$ cat src/rtl/mult8_wb_host_pkg.sv
// rtl/mult8_wb_host_pkg.sv - register map, CTRL bit positions and sequencer states for mult8_wb_host
package mult8_wb_host_pkg;

    localparam logic [7:0] REG_CTRL   = 8'h00;
    localparam logic [7:0] REG_OPER   = 8'h04;
    localparam logic [7:0] REG_RESULT = 8'h08;
    localparam logic [7:0] REG_COUNT  = 8'h0C;

    // CTRL write bits
    localparam int CTRL_START  = 0;
    localparam int CTRL_CLR    = 1;
    localparam int CTRL_IRQ_EN = 3;

    // CTRL read bits
    localparam int STAT_BUSY = 0;
    localparam int STAT_DONE = 1;
    localparam int STAT_ERR  = 2;

    typedef enum logic [1:0] {
        ST_IDLE  = 2'd0,
        ST_ISSUE = 2'd1,
        ST_WAIT  = 2'd2
    } state_t;

endpackage

$ cat src/rtl/mult8_host_seq.sv
// rtl/mult8_host_seq.sv - start/done initiator FSM with timeout, product capture and completion count
module mult8_host_seq
    import mult8_wb_host_pkg::*;
#(
    parameter int TIMEOUT_CYCLES = 64
) (
    input  logic        i_clk,
    input  logic        i_resetn,
    input  logic        i_start_req,
    input  logic        i_clr_req,
    input  logic        i_done_clr_req,
    input  logic        i_mul_done,
    input  logic [15:0] i_mul_product,
    output logic        o_mul_start,
    output logic        o_busy,
    output logic        o_done,
    output logic        o_err,
    output logic [15:0] o_product,
    output logic [15:0] o_count
);

    localparam logic [15:0] TIMER_LAST = 16'(TIMEOUT_CYCLES - 1);

    state_t      r_state;
    logic [15:0] r_timer;
    logic        r_start;
    logic        r_done;
    logic        r_err;
    logic [15:0] r_product;
    logic [15:0] r_count;

    // Clears are applied first so a completion in the same cycle overrides them.
    always_ff @(posedge i_clk) begin
        if (!i_resetn) begin
            r_state   <= ST_IDLE;
            r_timer   <= 16'h0;
            r_start   <= 1'b0;
            r_done    <= 1'b0;
            r_err     <= 1'b0;
            r_product <= 16'h0;
            r_count   <= 16'h0;
        end else begin
            r_start <= 1'b0;
            if (i_clr_req) begin
                r_done <= 1'b0;
                r_err  <= 1'b0;
            end
            if (i_done_clr_req) begin
                r_done <= 1'b0;
            end
            case (r_state)
                ST_IDLE: begin
                    if (i_start_req) begin
                        r_done  <= 1'b0;
                        r_err   <= 1'b0;
                        r_start <= 1'b1;
                        r_state <= ST_ISSUE;
                    end
                end
                ST_ISSUE: begin
                    r_timer <= 16'h0;
                    r_state <= ST_WAIT;
                end
                ST_WAIT: begin
                    if (i_mul_done) begin
                        r_product <= i_mul_product;
                        r_done    <= 1'b1;
                        r_count   <= r_count + 16'h1;
                        r_state   <= ST_IDLE;
                    end else if (r_timer == TIMER_LAST) begin
                        r_err   <= 1'b1;
                        r_state <= ST_IDLE;
                    end else begin
                        r_timer <= r_timer + 16'h1;
                    end
                end
                default: r_state <= ST_IDLE;
            endcase
        end
    end

    assign o_mul_start = r_start;
    assign o_busy      = (r_state != ST_IDLE);
    assign o_done      = r_done;
    assign o_err       = r_err;
    assign o_product   = r_product;
    assign o_count     = r_count;

endmodule

$ cat src/rtl/mult8_wb_host.sv
// rtl/mult8_wb_host.sv - Wishbone slave host for the 8x8 multiplier; MULT8_WB_HOST_IRQ_EN adds irq_o and CTRL irq_en
module mult8_wb_host
    import mult8_wb_host_pkg::*;
#(
    parameter logic [31:0] BASE_ADDR      = 32'h3000_0000,
    parameter int          TIMEOUT_CYCLES = 64
) (
`ifdef MULT8_WB_HOST_IRQ_EN
    output logic        irq_o,
`endif
    input  logic        wb_clk_i,
    input  logic        wb_rst_i,
    input  logic        wbs_cyc_i,
    input  logic        wbs_stb_i,
    input  logic        wbs_we_i,
    input  logic [3:0]  wbs_sel_i,
    input  logic [31:0] wbs_adr_i,
    input  logic [31:0] wbs_dat_i,
    output logic        wbs_ack_o,
    output logic [31:0] wbs_dat_o,
    output logic [7:0]  mul_a_o,
    output logic [7:0]  mul_b_o,
    output logic        mul_start_o,
    input  logic        mul_done_i,
    input  logic [15:0] mul_product_i
);

    logic        r_ack;
    logic [31:0] r_dat;
    logic [7:0]  r_a;
    logic [7:0]  r_b;

    logic        w_hit;
    logic        w_wr;
    logic        w_rd;
    logic [7:0]  w_off;
    logic [31:0] w_rdata;
    logic        w_busy;
    logic        w_done;
    logic        w_err;
    logic [15:0] w_product;
    logic [15:0] w_count;
    logic        w_irq_en;
    logic        w_unused;

    // Blocking the hit during the ack cycle keeps a held strobe from being acked twice.
    assign w_hit = wbs_cyc_i & wbs_stb_i & (wbs_adr_i[31:8] == BASE_ADDR[31:8]) & ~r_ack;
    assign w_wr  = w_hit & wbs_we_i;
    assign w_rd  = w_hit & ~wbs_we_i;
    assign w_off = wbs_adr_i[7:0];
    assign w_unused = ^{wbs_sel_i[3:2], wbs_dat_i[31:16]};

    always_comb begin
        w_rdata = 32'h0;
        case (w_off)
            REG_CTRL: begin
                w_rdata[STAT_BUSY]   = w_busy;
                w_rdata[STAT_DONE]   = w_done;
                w_rdata[STAT_ERR]    = w_err;
                w_rdata[CTRL_IRQ_EN] = w_irq_en;
            end
            REG_OPER:   w_rdata = {16'h0, r_b, r_a};
            REG_RESULT: w_rdata = {16'h0, w_product};
            REG_COUNT:  w_rdata = {16'h0, w_count};
            default:    w_rdata = 32'h0;
        endcase
    end

    always_ff @(posedge wb_clk_i) begin
        if (!wb_rst_i) begin
            r_ack <= 1'b0;
            r_dat <= 32'h0;
            r_a   <= 8'h0;
            r_b   <= 8'h0;
        end else begin
            r_ack <= w_hit;
            if (w_hit) begin
                r_dat <= w_rd ? w_rdata : 32'h0;
            end
            if (w_wr && (w_off == REG_OPER) && !w_busy) begin
                if (wbs_sel_i[0]) r_a <= wbs_dat_i[7:0];
                if (wbs_sel_i[1]) r_b <= wbs_dat_i[15:8];
            end
        end
    end

`ifdef MULT8_WB_HOST_IRQ_EN
    logic r_irq_en;
    logic r_irq;

    always_ff @(posedge wb_clk_i) begin
        if (!wb_rst_i) begin
            r_irq_en <= 1'b0;
            r_irq    <= 1'b0;
        end else begin
            if (w_wr && (w_off == REG_CTRL)) begin
                r_irq_en <= wbs_dat_i[CTRL_IRQ_EN];
            end
            r_irq <= r_irq_en & (w_done | w_err);
        end
    end

    assign w_irq_en = r_irq_en;
    assign irq_o    = r_irq;
`else
    assign w_irq_en = 1'b0;
`endif

    mult8_host_seq #(
        .TIMEOUT_CYCLES(TIMEOUT_CYCLES)
    ) u_seq (
        .i_clk          (wb_clk_i),
        .i_resetn       (wb_rst_i),
        .i_start_req    (w_wr && (w_off == REG_CTRL) && wbs_dat_i[CTRL_START]),
        .i_clr_req      (w_wr && (w_off == REG_CTRL) && wbs_dat_i[CTRL_CLR]),
        .i_done_clr_req (w_rd && (w_off == REG_RESULT)),
        .i_mul_done     (mul_done_i),
        .i_mul_product  (mul_product_i),
        .o_mul_start    (mul_start_o),
        .o_busy         (w_busy),
        .o_done         (w_done),
        .o_err          (w_err),
        .o_product      (w_product),
        .o_count        (w_count)
    );

    assign wbs_ack_o = r_ack;
    assign wbs_dat_o = r_dat;
    assign mul_a_o   = r_a;
    assign mul_b_o   = r_b;

endmodule

$ cat config.mk
export PLATFORM = asap7
export DESIGN_NAME = mult8_wb_host
export DESIGN_NICKNAME = d
export VERILOG_FILES = /design/src/rtl/mult8_wb_host_pkg.sv /design/src/rtl/mult8_host_seq.sv /design/src/rtl/mult8_wb_host.sv
export SDC_FILE = /design/constraint.sdc
export NUM_CORES = 1
export LEC_CHECK = 0
export BUFFER_PORTS_ARGS = -buffer_cell BUFx4_ASAP7_75t_R
export CAP_MARGIN = 20
export CORE_AREA = 1 1 14 14.2
export CORNER = BC
export DETAILED_ROUTE_END_ITERATION = 8
export DIE_AREA = 0 0 15 15.2
export SLEW_MARGIN = 40
export SYNTH_ARGS = -nofsm -noshare
export SYNTH_HDL_FRONTEND = slang
export SYNTH_HIERARCHICAL = 1
export SYNTH_MINIMUM_KEEP_SIZE = 0
export SYNTH_SLANG_ARGS = --single-unit
export TNS_END_PERCENT = 50
$ cat constraint.sdc
# times in ps, capacitances in fF
create_clock -name wb_clk_i -period 350 [get_ports wb_clk_i]
set_input_delay 87.5 -clock wb_clk_i [delete_from_list [all_inputs] [get_ports wb_clk_i]]
set_output_delay 87.5 -clock wb_clk_i [all_outputs]
set_load 2 [all_outputs]
# Word level (Yosys, flattened, before mapping)
# Index checks and enable logic that the tools add are counted.
# totals
ram_bits	0
latch_bits	0
output_inout_bits	50
romBits	0
wordCells	69
input_bits	90
regBits	102
n_memories	0
# op_classes
reduce_logical	17
mul	0
n_lt_le_gt_ge	0
mux	21
div	0
add_sub_neg	2
shifts	0
bitwise	7
eq_ne	11
# ops
cell	count
12-bit case mux with 3 select lines	1
16-bit by 1-bit adder with 16-bit output (second input constant)	2
16-bit two-way mux	2
32-bit two-way mux	1
16-bit case mux with 2 select lines	1
24-bit by 22-bit == test with 1-bit output (second input constant)	1
16-bit by 6-bit == test with 1-bit output (second input constant)	1
8-bit by 4-bit == test with 1-bit output (second input constant)	2
4-bit case mux with 4 select lines	1
2-bit AND reduction	5
1-bit two-way mux	9
8-bit by 3-bit == test with 1-bit output (second input constant)	1
8-bit zero test	1
1-bit logical AND	6
2-bit two-way mux	3
2-bit case mux with 3 select lines	1
1-bit AND	5
2-bit != test (second input constant)	2
1-bit case mux with 2 select lines	2
2-bit nonzero test	2
3-bit by 2-bit != test with 1-bit output (second input constant)	1
3-bit AND reduction	1
2-bit by 1-bit == test with 1-bit output (second input constant)	1
2-bit == test (second input constant)	1
4 further kinds	5

# Depth between registers and ports, before layout
# Gate-level depths: netlist of run 1.
# logic_depth
word_depth	10
depth_mapped	8
depth_no_buf	7

# Cells and area by module
# Netlist of run 1, hierarchy kept.
# by_module_without_submodules
mod	area_each_um2	instances	cells_per_inst
mult8_host_seq	34.802	1	265
mult8_wb_host	30.735	1	278

# Worst setup path after synthesis of run 1
# No wires, ideal clock.
# synth_timing
path_kind	input-to-reg
from	input port wbs_adr_i[21]
to	register u_seq.r_err (netlist: u_seq/o_err)
setup_time_ps	10.1
required_time_ps	339.9
path_stages	8
slack_ps	62.6
path_buffers	1
arrival_time_ps	277.3
path_cell_list	OR4x2 -> NOR3x1 -> AND4x1 -> BUFx2 -> AND5x1 -> INVx1 -> OR2x2 -> OA211x2
# synth_via
elab_chain_cells	10
elab_cells_between_ends	12
cone_classes	eq/ne (1); mux (5); bitwise (3); reduce/logical (3)
# synth_rtl
item	line_no	rtl
from (decl)	mult8_wb_host.sv:17	input logic [31:0] wbs_adr_i,
24-bit by 22-bit == test with 1-bit output (*)	mult8_wb_host.sv:47	assign w_hit = wbs_cyc_i & wbs_stb_i & (wbs_adr_i[31:8] == BASE_ADDR[31:8]) & ~r_ack;
1-bit AND (*) (2 in a row)	mult8_wb_host.sv:47	
1-bit AND (*)	mult8_wb_host.sv:48	assign w_wr = w_hit & wbs_we_i;
1-bit logical AND (*)	mult8_wb_host.sv:114, mult8_wb_host.sv:115	
1-bit logical AND	mult8_wb_host.sv:115	.i_clr_req (w_wr && (w_off == REG_CTRL) && wbs_dat_i[CTRL_CLR]),
1-bit two-way mux	mult8_host_seq.sv:44	if (i_clr_req) begin
1-bit two-way mux	mult8_host_seq.sv:70	end else if (r_timer == TIMER_LAST) begin
1-bit two-way mux	mult8_host_seq.sv:65	if (i_mul_done) begin
1-bit case mux with 2 select lines (*)	mult8_host_seq.sv:51	case (r_state)
to (signal assigned)	mult8_host_seq.sv:46	r_err <= 1'b0;
to (signal assigned)	mult8_host_seq.sv:55	r_err <= 1'b0;
to (signal assigned)	mult8_host_seq.sv:71	r_err <= 1'b1;
to (decl)	mult8_host_seq.sv:28	logic r_err;
# Every way passes the cells marked *; elsewhere a longest branch is shown, timed or not.
# A chain may end at the register's enable or synchronous reset.

# Worst setup path after layout of run 1
# layout_timing
from	input port wbs_adr_i[1]
to	register r_dat[4] (netlist: wbs_dat_o[4])
# layout_via
elab_chain_cells	3
elab_cells_between_ends	5
cone_classes	eq/ne (3); mux (2)
# layout_rtl
item	line_no	rtl
8-bit by 4-bit == test with 1-bit output / 8-bit by 3-bit == test with 1-bit output (equally long branches)	mult8_wb_host.sv:55	case (w_off)
12-bit case mux with 3 select lines (*)	mult8_wb_host.sv:55	
32-bit two-way mux (*)	mult8_wb_host.sv:78	r_dat <= w_rd ? w_rdata : 32'h0;
to (signal assigned)	mult8_wb_host.sv:78	
to (decl)	mult8_wb_host.sv:29	logic [31:0] r_dat;
# Marked as above.

==> results of run 1 <==
==> placed cells by master, fill, tap and decap left out, drive strengths merged, types with 16 or more instances in the layout <==
master and n:
OA211 44, BUF 121, AO21 34, INV 99, OAI21 20, AND2 32, NAND2 37, AND3 20
DFFHQN 86, OR3 19, TIELO 16, OA21 18
==> kinds of logic (layout without fill, tap and decap cells) <==
family	Yosys count	in the layout	synth area share [%]
simple gates	177	177	25.61
buf+inv	139	220	11.77
flops	86	86	38.26
other cells	1	16	0.06674
xor+xnor	8	8	1.980
compound gates	132	132	22.31
==> final timing paths <==
| path | from | endpoint | slack, ps | depth (start not counted) |
|---|---|---|---|---|
| setup reg to reg | wbs_ack_o | wbs_dat_o[4] | 133 | 5 |
| hold reg to reg | wbs_dat_o[8] | wbs_dat_o[8] | 35 | 1 |
| setup / recovery | wbs_adr_i[1] | wbs_dat_o[4] | 107 | 6 |
| hold / removal | wbs_dat_o[8] | wbs_dat_o[8] | 35 | 1 |
==> where the power goes <==
group           switching, mW  leakage (nW)  internal (mW)
clock network           0.135          1.50          0.117
registers      0.000000000117          14.2          0.368
logic                  0.0246          36.0         0.0292
==> sequential cells by signal, indices dropped and copies added (netlist names) <==
register	flops
mul_a_o	8
mul_b_o	8
u_seq/o_count	16
u_seq/o_done	1
u_seq/o_err	1
u_seq/o_mul_start	1
u_seq/o_product	16
u_seq/r_state	2
u_seq/r_timer	16
wbs_ack_o	1
wbs_dat_o	16
==> through the flow <==
step           total power, mW  instance area [um^2]
6_report                0.6735                 78.37
5_1_grt                 0.6902                 78.37
4_1_cts                 0.6780                 78.37
3_5_place_dp            0.4364                 76.50
3_3_place_gp            0.4361                 76.50
2_1_floorplan           0.4110                 66.19
==> worst register-to-register path, stage by stage, from the launching register on <==
cell	delay (ps)
DFFHQNx1	42
INVx1	10
OR4x2	28
OR4x1	30
OR5x1	69
OAI22x1	26
==> layout make-up <==
type | count | area share (%)
Clock inverter | 4 | 0.4093
Tie cell | 16 | 0.8930
Sequential cell | 86 | 32.00
Clock buffer | 12 | 1.972
Tap cell | 96 | 3.572
Timing Repair Buffer | 109 | 14.12
Inverter | 95 | 5.302
Multi-Input combinational cell | 317 | 41.73
==> routing by layer <==
layer  GRT usage [%]  vias up  routed length, um
M6                 0        0                  0
M3             13.30      248                601
M2             18.20     2563                628
M5             2.228        0                 48
M7                 0        -                  0
M4             2.233       59                108
M1                 -     1981                  -
==> run_results.csv, run 1 <==
group,metric,value,unit
timing,worst_pin_slew,95.82,ps
critical_path,max_stage_delay,69,ps
run_status,outcome,"completed",
die,boundaryPins,140,
route,postRouteWirelength,1386,um
route,drt-wirelength-per-cell,1.886,um
power_and_ir_drop,powerDensity,8594,nW/um^2
clock_network,clkSlewWorstSetupHoldPaths,21,ps
die,die_area,228.0,um^2
clock_network,ctsResizeCount,0,
placed_design,numPortBuffers,105,
clock_network,clockBufferDepth,2,
synth,synthMostInstantiatedCell,"INVx1",
clock_network,htreeDepth,3,
timing,post-route-period-util,69.32,%
synth,avgSynthCellArea,0.1207,um^2
finish,final_cells,735,
clock_network,clock_latency,48,ps
timing,hold_ws,35.45,ps
timing,relSlewSlack,70.06,%
die,core,168.0,um^2
route,drtIter0Drc,146,
timing,rsz0062_at_grt,"no",
clock_network,root_buffer,"BUFx4",
synth,synth_flop_cell,"DFFHQNx1",
finish,nets,724,
finish,register_area,25.08,um^2
grt,grt_pass1_wl,2187,um
clock_network,postCtsSetupRepairBufs,0,
placed_design,place_ws,57.10,ps
route,via_per_inst,6.600,
timing,report.final.slew_viol_count,0,
critical_path,critPathSlowestCell,"OR5x1",
synth,yosysTopAreaCell,"DFFHQNx1",
grt,grt-ovfl-total,0,
finish,fillCellCount,926,
synth,ys_types,35,
placed_design,dp.final_hpwl,1041,um
timing,hold_violations,0,
synth,synth_cells,543,
route,antenna_left,0,
clock_network,cts_sinks,86,
timing,timing.final.crit_period,242.6,ps
critical_path,end_kind,"register",
die,die_height,15.20,um
critical_path,crit_family,"simple AND/OR/NAND/NOR gates",
critical_path,crit_type,"input port to register",
synth,synth_common_cells,"95 x INVx1, 86 x DFFHQNx1, 44 x OA211x2",
critical_path,crit_fanout,11,
finish,syn2layout_area_growth,19.58,%
placed_design,gp_congestion,0.5814,
critical_path,worstPathCellList,"BUFx4 -> OR4x1 -> OR2x2 -> OR4x1 -> OR5x1 -> OAI22x1",
die,start_util,39.02,%
synth,ys_top_cells_by_area,"DFFHQNx1 38%, OA211x2 7.8%, INVx1 6.3%",
synth,ys_ff_latch,86,
power_and_ir_drop,peakVddDrop,3.492,mV
timing,tns,0,ps
route,drc,0,
job,max-cap-violations,0,
finish,final_core_util,46.66,%
finish,drive_gt1_share,38.97,%
power_and_ir_drop,p_leak,51.74,nW
die,fp.dieW,15,um
die,rows,48,
clock_network,ctsHoldBuffers,0,
critical_path,path_buf_inv,1,
grt,first_global_vias,4547,
clock_network,tritoncts,"done",
critical_path,cpMostUsedCell,"OR4x1",
critical_path,crit_required,386,ps
critical_path,crit_path_start_kind,"input port",
grt,grt_max_degree,35,
clock_network,cts_buffers,9,
synth,synth.top_cell.area_share,38.26,%
synth,yosys_warnings,33,
synth,synth_area,65.54,um^2
synth,seq_area_frac_synth,38.26,%
critical_path,arrival,278,ps
grt,grt_use_total,7.344,%
finish,multi_input_area,32.70,um^2
route,drt-pass1-iter-count,4,
timing,finalSetupViolCount,0,
placed_design,dp.cells,719,
min_path,hp-class,"register to register",
finish,n_antenna_cell,0,
timing,fin_skew,3.157,ps
synth,async_reset_ff_share,0,%
timing,setup_ws,107.4,ps
timing,max_freq,4122,MHz
route,num_vias,4851,
No activity file was read; power rests on OpenSTA's default activity.
==> run 2: changes to the inputs <==
--- a/config.mk
+++ b/config.mk
@@ -5,12 +5,13 @@
 export SDC_FILE = /design/constraint.sdc
 export NUM_CORES = 1
 export LEC_CHECK = 0
+export ABC_AREA = 1
 export BUFFER_PORTS_ARGS = -buffer_cell BUFx4_ASAP7_75t_R
 export CAP_MARGIN = 20
-export CORE_AREA = 1 1 14 14.2
+export CORE_AREA = 1 1 14.8 15
 export CORNER = BC
 export DETAILED_ROUTE_END_ITERATION = 8
-export DIE_AREA = 0 0 15 15.2
+export DIE_AREA = 0 0 15.8 16
 export SLEW_MARGIN = 40
 export SYNTH_ARGS = -nofsm -noshare
 export SYNTH_HDL_FRONTEND = slang
==> constraint.sdc (replaced) <==
# times in ps, capacitances in fF
create_clock -name wb_clk_i -period 240 [get_ports wb_clk_i]
set_input_delay 60 -clock wb_clk_i [delete_from_list [all_inputs] [get_ports wb_clk_i]]
set_output_delay 60 -clock wb_clk_i [all_outputs]
set_load 2 [all_outputs]
==> run_results.csv, run 2 <==
group,metric,value,unit
die,core,189.6,um^2
power_and_ir_drop,peakVddDrop,4.404,mV
finish,register_area,25.08,um^2
synth,yosys_warnings,33,
power_and_ir_drop,pwr-share-comb,9.5,%
clock_network,clockBufferDepth,2,
power_and_ir_drop,internal-power,0.8064,mW
timing,report.final.slew_viol_count,0,
critical_path,crit_type,"register to register",
finish,layout_common_cells,"114 x BUFx4, 109 x INVx1, 95 x NAND2x1, 86 x DFFHQNx1, 62 x NOR2x1",
timing,relSlewSlack,79.90,%
synth,yosysTopAreaCell,"DFFHQNx1",
timing,timing.final.crit_period,204.4,ps
route,via_per_inst,6.187,
grt,grt_max_degree,31,
die,die_height,16,um
route,wl_m2,575,um
synth,avgSynthCellArea,0.1181,um^2
synth,synth_cells,635,
placed_design,place_ws,8.409,ps
route,antenna_left,0,
timing,fin_skew,2.957,ps
finish,syn2layout_area_growth,20.59,%
job,max-cap-violations,0,
timing,post-route-period-util,85.15,%
grt,grt-ovfl-total,0,
synth,async_reset_ff_share,0,%
clock_network,clock_latency,48,ps
synth,synth.top_cell.area_share,33.44,%
finish,multi_input_area,41.98,um^2
synth,synth_flop_cell,"DFFHQNx1",
route,drt-wirelength-per-cell,1.731,um
power_and_ir_drop,powerDensity,11470,nW/um^2
power_and_ir_drop,p_sw_share,22.27,%
finish,nets,839,
timing,tns,0,ps
clock_network,htreeDepth,3,
route,postRouteWirelength,1480,um
die,start_util,39.55,%
critical_path,arrival,241,ps
die,die_area,252.8,um^2
grt,first_global_vias,5229,
grt,grt_pass1_wl,2403,um
power_and_ir_drop,p_switching,0.2311,mW
route,dr_wl_m4,91,um
critical_path,end_kind,"register",
timing,hold_violations,0,
synth,synthMostInstantiatedCell,"INVx1",
clock_network,ctsResizeCount,0,
min_path,hp-class,"input port to register",
route,drt-pass1-iter-count,4,
power_and_ir_drop,pwr-share-clk,38.8,%
clock_network,ctsHoldBuffers,0,
critical_path,crit_path_start_kind,"register",
route,wl_m3,715,um
synth,ys_top_cells_by_area,"DFFHQNx1 33%, NAND2x1 11%, AOI21x1 7.9%",
placed_design,numPortBuffers,105,
synth,synth_common_cells,"109 x INVx1, 95 x NAND2x1, 86 x DFFHQNx1",
timing,max_freq,4893,MHz
finish,n_antenna_cell,0,
synth,ys_types,36,
synth,seq_area_frac_synth,33.44,%
finish,drive_gt1_share,30.41,%
die,boundaryPins,140,
clock_network,postCtsSetupRepairBufs,0,
route,num_vias,5290,
die,fp.dieW,15.80,um
clock_network,cts_sinks,86,
critical_path,crit_required,276,ps
grt,grt_use_total,7.313,%
timing,setup_ws,35.64,ps
power_and_ir_drop,p_leak,57.66,nW
placed_design,gp_congestion,0.5437,
synth,ys_ff_latch,86,
route,drc,0,
run_status,outcome,"completed",
power_and_ir_drop,seqPwrFrac,51.7,%
clock_network,cts_buffers,9,
finish,fillCellCount,970,
timing,worst_pin_slew,64.31,ps
clock_network,root_buffer,"BUFx4",
synth,synth_area,75.00,um^2
timing,rsz0062_at_grt,"no",
die,rows,51,
clock_network,tritoncts,"done",
clock_network,clkSlewWorstSetupHoldPaths,19,ps
route,drtIter0Drc,100,
placed_design,dp.final_hpwl,1215,um
timing,finalSetupViolCount,0,
critical_path,crit_fanout,8,
finish,final_common_cell,"BUFx4",
-- run 2: per-layer routing --
layer / GRT usage (%) / vias to the layer above / part of all wire [%]
M1: - / 2201 / -
M2: 15.81 / 2788 / 39
M3: 14.58 / 205 / 48
M4: 2.090 / 96 / 6.1
M5: 3.180 / 0 / 6.6
M6: 0 / 0 / 0
M7: 0 / - / 0
-- run 2: power by group through the flow --
stage	Sequential, mW	Clock, mW	Combinational, mW
finish	0.537	0.402	0.0984
global route	0.536	0.425	0.102
CTS	0.537	0.410	0.0987
detailed placement	0.558	0	0.0985
global placement	0.558	0	0.0980
floorplan	0.558	0	0.0495
-- run 2: kinds of logic after synthesis --
logic type,after synthesis,synth area share [%]
xor+xnor,3,0.6415
simple gates,238,31.34
other cells,1,0.05832
flops,86,33.44
compound gates,158,23.99
buf+inv,149,10.54
-- run 2: path summary, 6_finish.rpt --
check                                        from           endpoint  slack, ps  cells after the start
worst max register to register   u_seq/r_state[0]         mul_b_o[3]         36                      7
worst max-delay path             u_seq/r_state[0]         mul_b_o[3]         36                      7
worst min register to register  u_seq/r_timer[13]  u_seq/r_timer[13]         40                      1
worst min-delay path                     wb_rst_i          wbs_ack_o         31                      2
-- run 2: critical path: stages (launching register included) --
cell and delay (ps):
DFFHQNx1 53, AND2x2 24, INVx1 16, NOR3x2 18
NAND3x2 27, BUFx3 28, OAI21x1 11, AOI21x1 9
-- run 2: area by class of cell --
class                      count  share of cell area [%]
multi-input combinational    399                   46.41
sequential                    86                   27.73
timing repair buffer         124                   13.94
inverter                     113                   5.546
tap                          102                   3.289
clock buffer                  14                   2.225
tie                           16                  0.7738
clock inverter                 1                 0.08061
-- run 2: stage by stage --
step | total power, mW | util [%] | area [um^2] | std cells | hold slack [ps]
2_1_floorplan | 0.6076 | - | 75.66 | 650 | 37.96
3_3_place_gp | 0.6561 | 46.60 | 88.35 | 840 | 39.03
3_5_place_dp | 0.6566 | 46.60 | 88.35 | 840 | 39.53
4_1_cts | 1.045 | 47.70 | 90.44 | 855 | 28.94
5_1_grt | 1.063 | 47.70 | 90.44 | 855 | 27.61
6_report | 1.038 | 47.70 | 90.44 | 855 | 31.03
==> run 3: changes to the inputs <==
--- a/config.mk
+++ b/config.mk
@@ -12,6 +12,8 @@
 export CORNER = BC
 export DETAILED_ROUTE_END_ITERATION = 8
 export DIE_AREA = 0 0 15.8 16
+export MAX_ROUTING_LAYER = M5
+export REMOVE_ABC_BUFFERS = 1
 export SLEW_MARGIN = 40
 export SYNTH_ARGS = -nofsm -noshare
 export SYNTH_HDL_FRONTEND = slang
==> run_results.csv, run 3 (same netlist as run 2, synthesis figures left out) <==
group,metric,value,unit
die,rows,51,
grt,first_global_vias,5186,
die,core,189.6,um^2
route,drt-wirelength-per-cell,1.761,um
clock_network,cts_buffers,9,
die,die_height,16,um
critical_path,crit_path_start_kind,"register",
timing,post-route-period-util,85.55,%
die,boundaryPins,140,
finish,final_common_cell,"BUFx4",
clock_network,root_buffer,"BUFx4",
critical_path,crit_type,"register to register",
route,via_per_inst,6.077,
finish,layout_common_cells,"114 x BUFx4, 109 x INVx1, 95 x NAND2x1, 86 x DFFHQNx1, 62 x NOR2x1",
critical_path,r2r_start,"u_seq/r_state[0]",
clock_network,htreeDepth,3,
timing,worst_pin_slew,59.33,ps
route,antenna_left,0,
timing,rsz0062_at_grt,"no",
min_path,hp-class,"input port to register",
power_and_ir_drop,powerDensity,10730,nW/um^2
critical_path,crit_required,278,ps
finish,syn2layout_area_growth,20.33,%
clock_network,postCtsSetupRepairBufs,0,
finish,fin_area,90.25,um^2
critical_path,path_depth,7,
critical_path,max_stage_delay,53,ps
clock_network,ctsResizeCount,0,
critical_path,reg2reg_slack,35,ps
die,die_area,252.8,um^2
critical_path,r2r-end,"mul_b_o[3]",
min_path,whs_path_depth,3,
critical_path,crit_family,"simple AND/OR/NAND/NOR gates",
timing,relSlewSlack,81.46,%
critical_path,arrival,243,ps
route,postRouteWirelength,1507,um
clock_network,tritoncts,"done",
min_path,holdPathEnd,"mul_a_o[5]",
timing,timing.final.crit_period,205.3,ps
power_and_ir_drop,peakVddDrop,2.986,mV
critical_path,crit_fanout,8,
grt,grt_max_degree,26,
route,drc,0,
finish,nets,839,
min_path,min_from,"wbs_dat_i[5]",
route,drtIter0Drc,74,
finish,drive_gt1_share,30.50,%
clock_network,clockBufferDepth,2,
die,start_util,39.55,%
timing,hold_violations,0,
timing,max_freq,4871,MHz
critical_path,critPathSlowestCell,"DFFHQNx1",
clock_network,ctsHoldBuffers,0,
critical_path,reg2reg_depth,7,
clock_network,clkSlewWorstSetupHoldPaths,23,ps
critical_path,path_buf_inv,2,
critical_path,worstPathCellList,"AND2x2 -> INVx1 -> NOR3x2 -> NAND3x2 -> BUFx3 -> OAI21x1 -> AOI21x1",
clock_network,clock_latency,50,ps
route,num_vias,5202,
timing,finalSetupViolCount,0,
grt,grt-ovfl-total,0,
finish,fillCellCount,991,
placed_design,gp_congestion,0.6279,
grt,grt_use_total,9.806,%
placed_design,dp.final_hpwl,1206,um
placed_design,place_area,88.41,um^2
critical_path,end_kind,"register",
placed_design,numPortBuffers,105,
timing,fin_skew,4.009,ps
clock_network,cts_sinks,86,
power_and_ir_drop,p_leak,57.36,nW
run_status,outcome,"completed",
grt,grt_pass1_wl,2489,um
timing,report.final.slew_viol_count,0,
finish,n_antenna_cell,0,
job,max-cap-violations,0,
route,drt-pass1-iter-count,3,
timing,tns,0,ps
die,fp.dieW,15.80,um
==> run 3: cell types whose count changed in the layout (fill, tap and decap cells not counted) <==
| cell | change |
|---|---|
| BUFx3 | -1 |
| BUFx12 | -2 |
| INVx5 | +3 |
| BUFx6f | +1 |
| CKINVDCx6p67 | +1 |
| BUFx24 | -1 |
==> run 3: worst max-delay path by stage <==
stage / startpoint / endpoint
floorplan: mul_done_i / u_seq/o_count[2]
global placement: wbs_adr_i[4] / u_seq/o_done
detailed placement: wbs_adr_i[4] / u_seq/o_done
CTS: u_seq/r_state[0] / mul_b_o[4]
global route: u_seq/r_state[0] / mul_b_o[3]
finish: u_seq/r_state[0] / mul_b_o[3]
==> run 3: power breakdown <==
group | switching [mW] | internal, mW
Combinational | 0.0473 | 0.0509
Sequential | 0.000000000102 | 0.536
Clock | 0.211 | 0.123
==> run 3: layout make-up <==
cell class | instances | area [um^2] | area share (%)
Clock buffer | 11 | 1.108 | 1.228
Sequential cell | 86 | 25.08 | 27.79
Tap cell | 102 | 2.974 | 3.296
Clock inverter | 5 | 0.7290 | 0.8078
Tie cell | 16 | 0.6998 | 0.7754
Inverter | 113 | 5.016 | 5.557
Timing Repair Buffer | 124 | 12.67 | 14.04
Multi-Input combinational cell | 399 | 41.98 | 46.51
==> run 3: metal layers <==
| metal | global-route usage, % | wire (um) | vias to the layer above |
|---|---|---|---|
| M7 | - | 0 | - |
| M6 | - | 0 | 0 |
| M2 | 17.54 | 636 | 2692 |
| M5 | 3.084 | 78 | 0 |
| M1 | - | - | 2202 |
| M4 | 2.011 | 98 | 88 |
| M3 | 14.27 | 695 | 220 |
==> run 3: worst reg2reg max path, delay by kind of cell, from the launching register on <==
kind / cells / stage delay (ps)
AOI/OAI and AO/OA: 2 / 21
buffers and inverters: 2 / 47
DFF: 1 / 53
and+or+nand+nor: 3 / 73
==> run 3: stage by stage <==
stage	util (%)	worst slack (ps)	hold WS (ps)	power, mW	cells
6_report	47.60	34.69	29.05	0.9682	856
2_1_floorplan	-	9.680	37.96	0.5971	614
4_1_cts	47.60	36.78	27.23	0.9763	856
3_3_place_gp	46.63	1.888	39.17	0.6558	840
3_5_place_dp	46.63	0.4356	39.57	0.6563	840
5_1_grt	47.60	30.28	24.66	0.9984	856
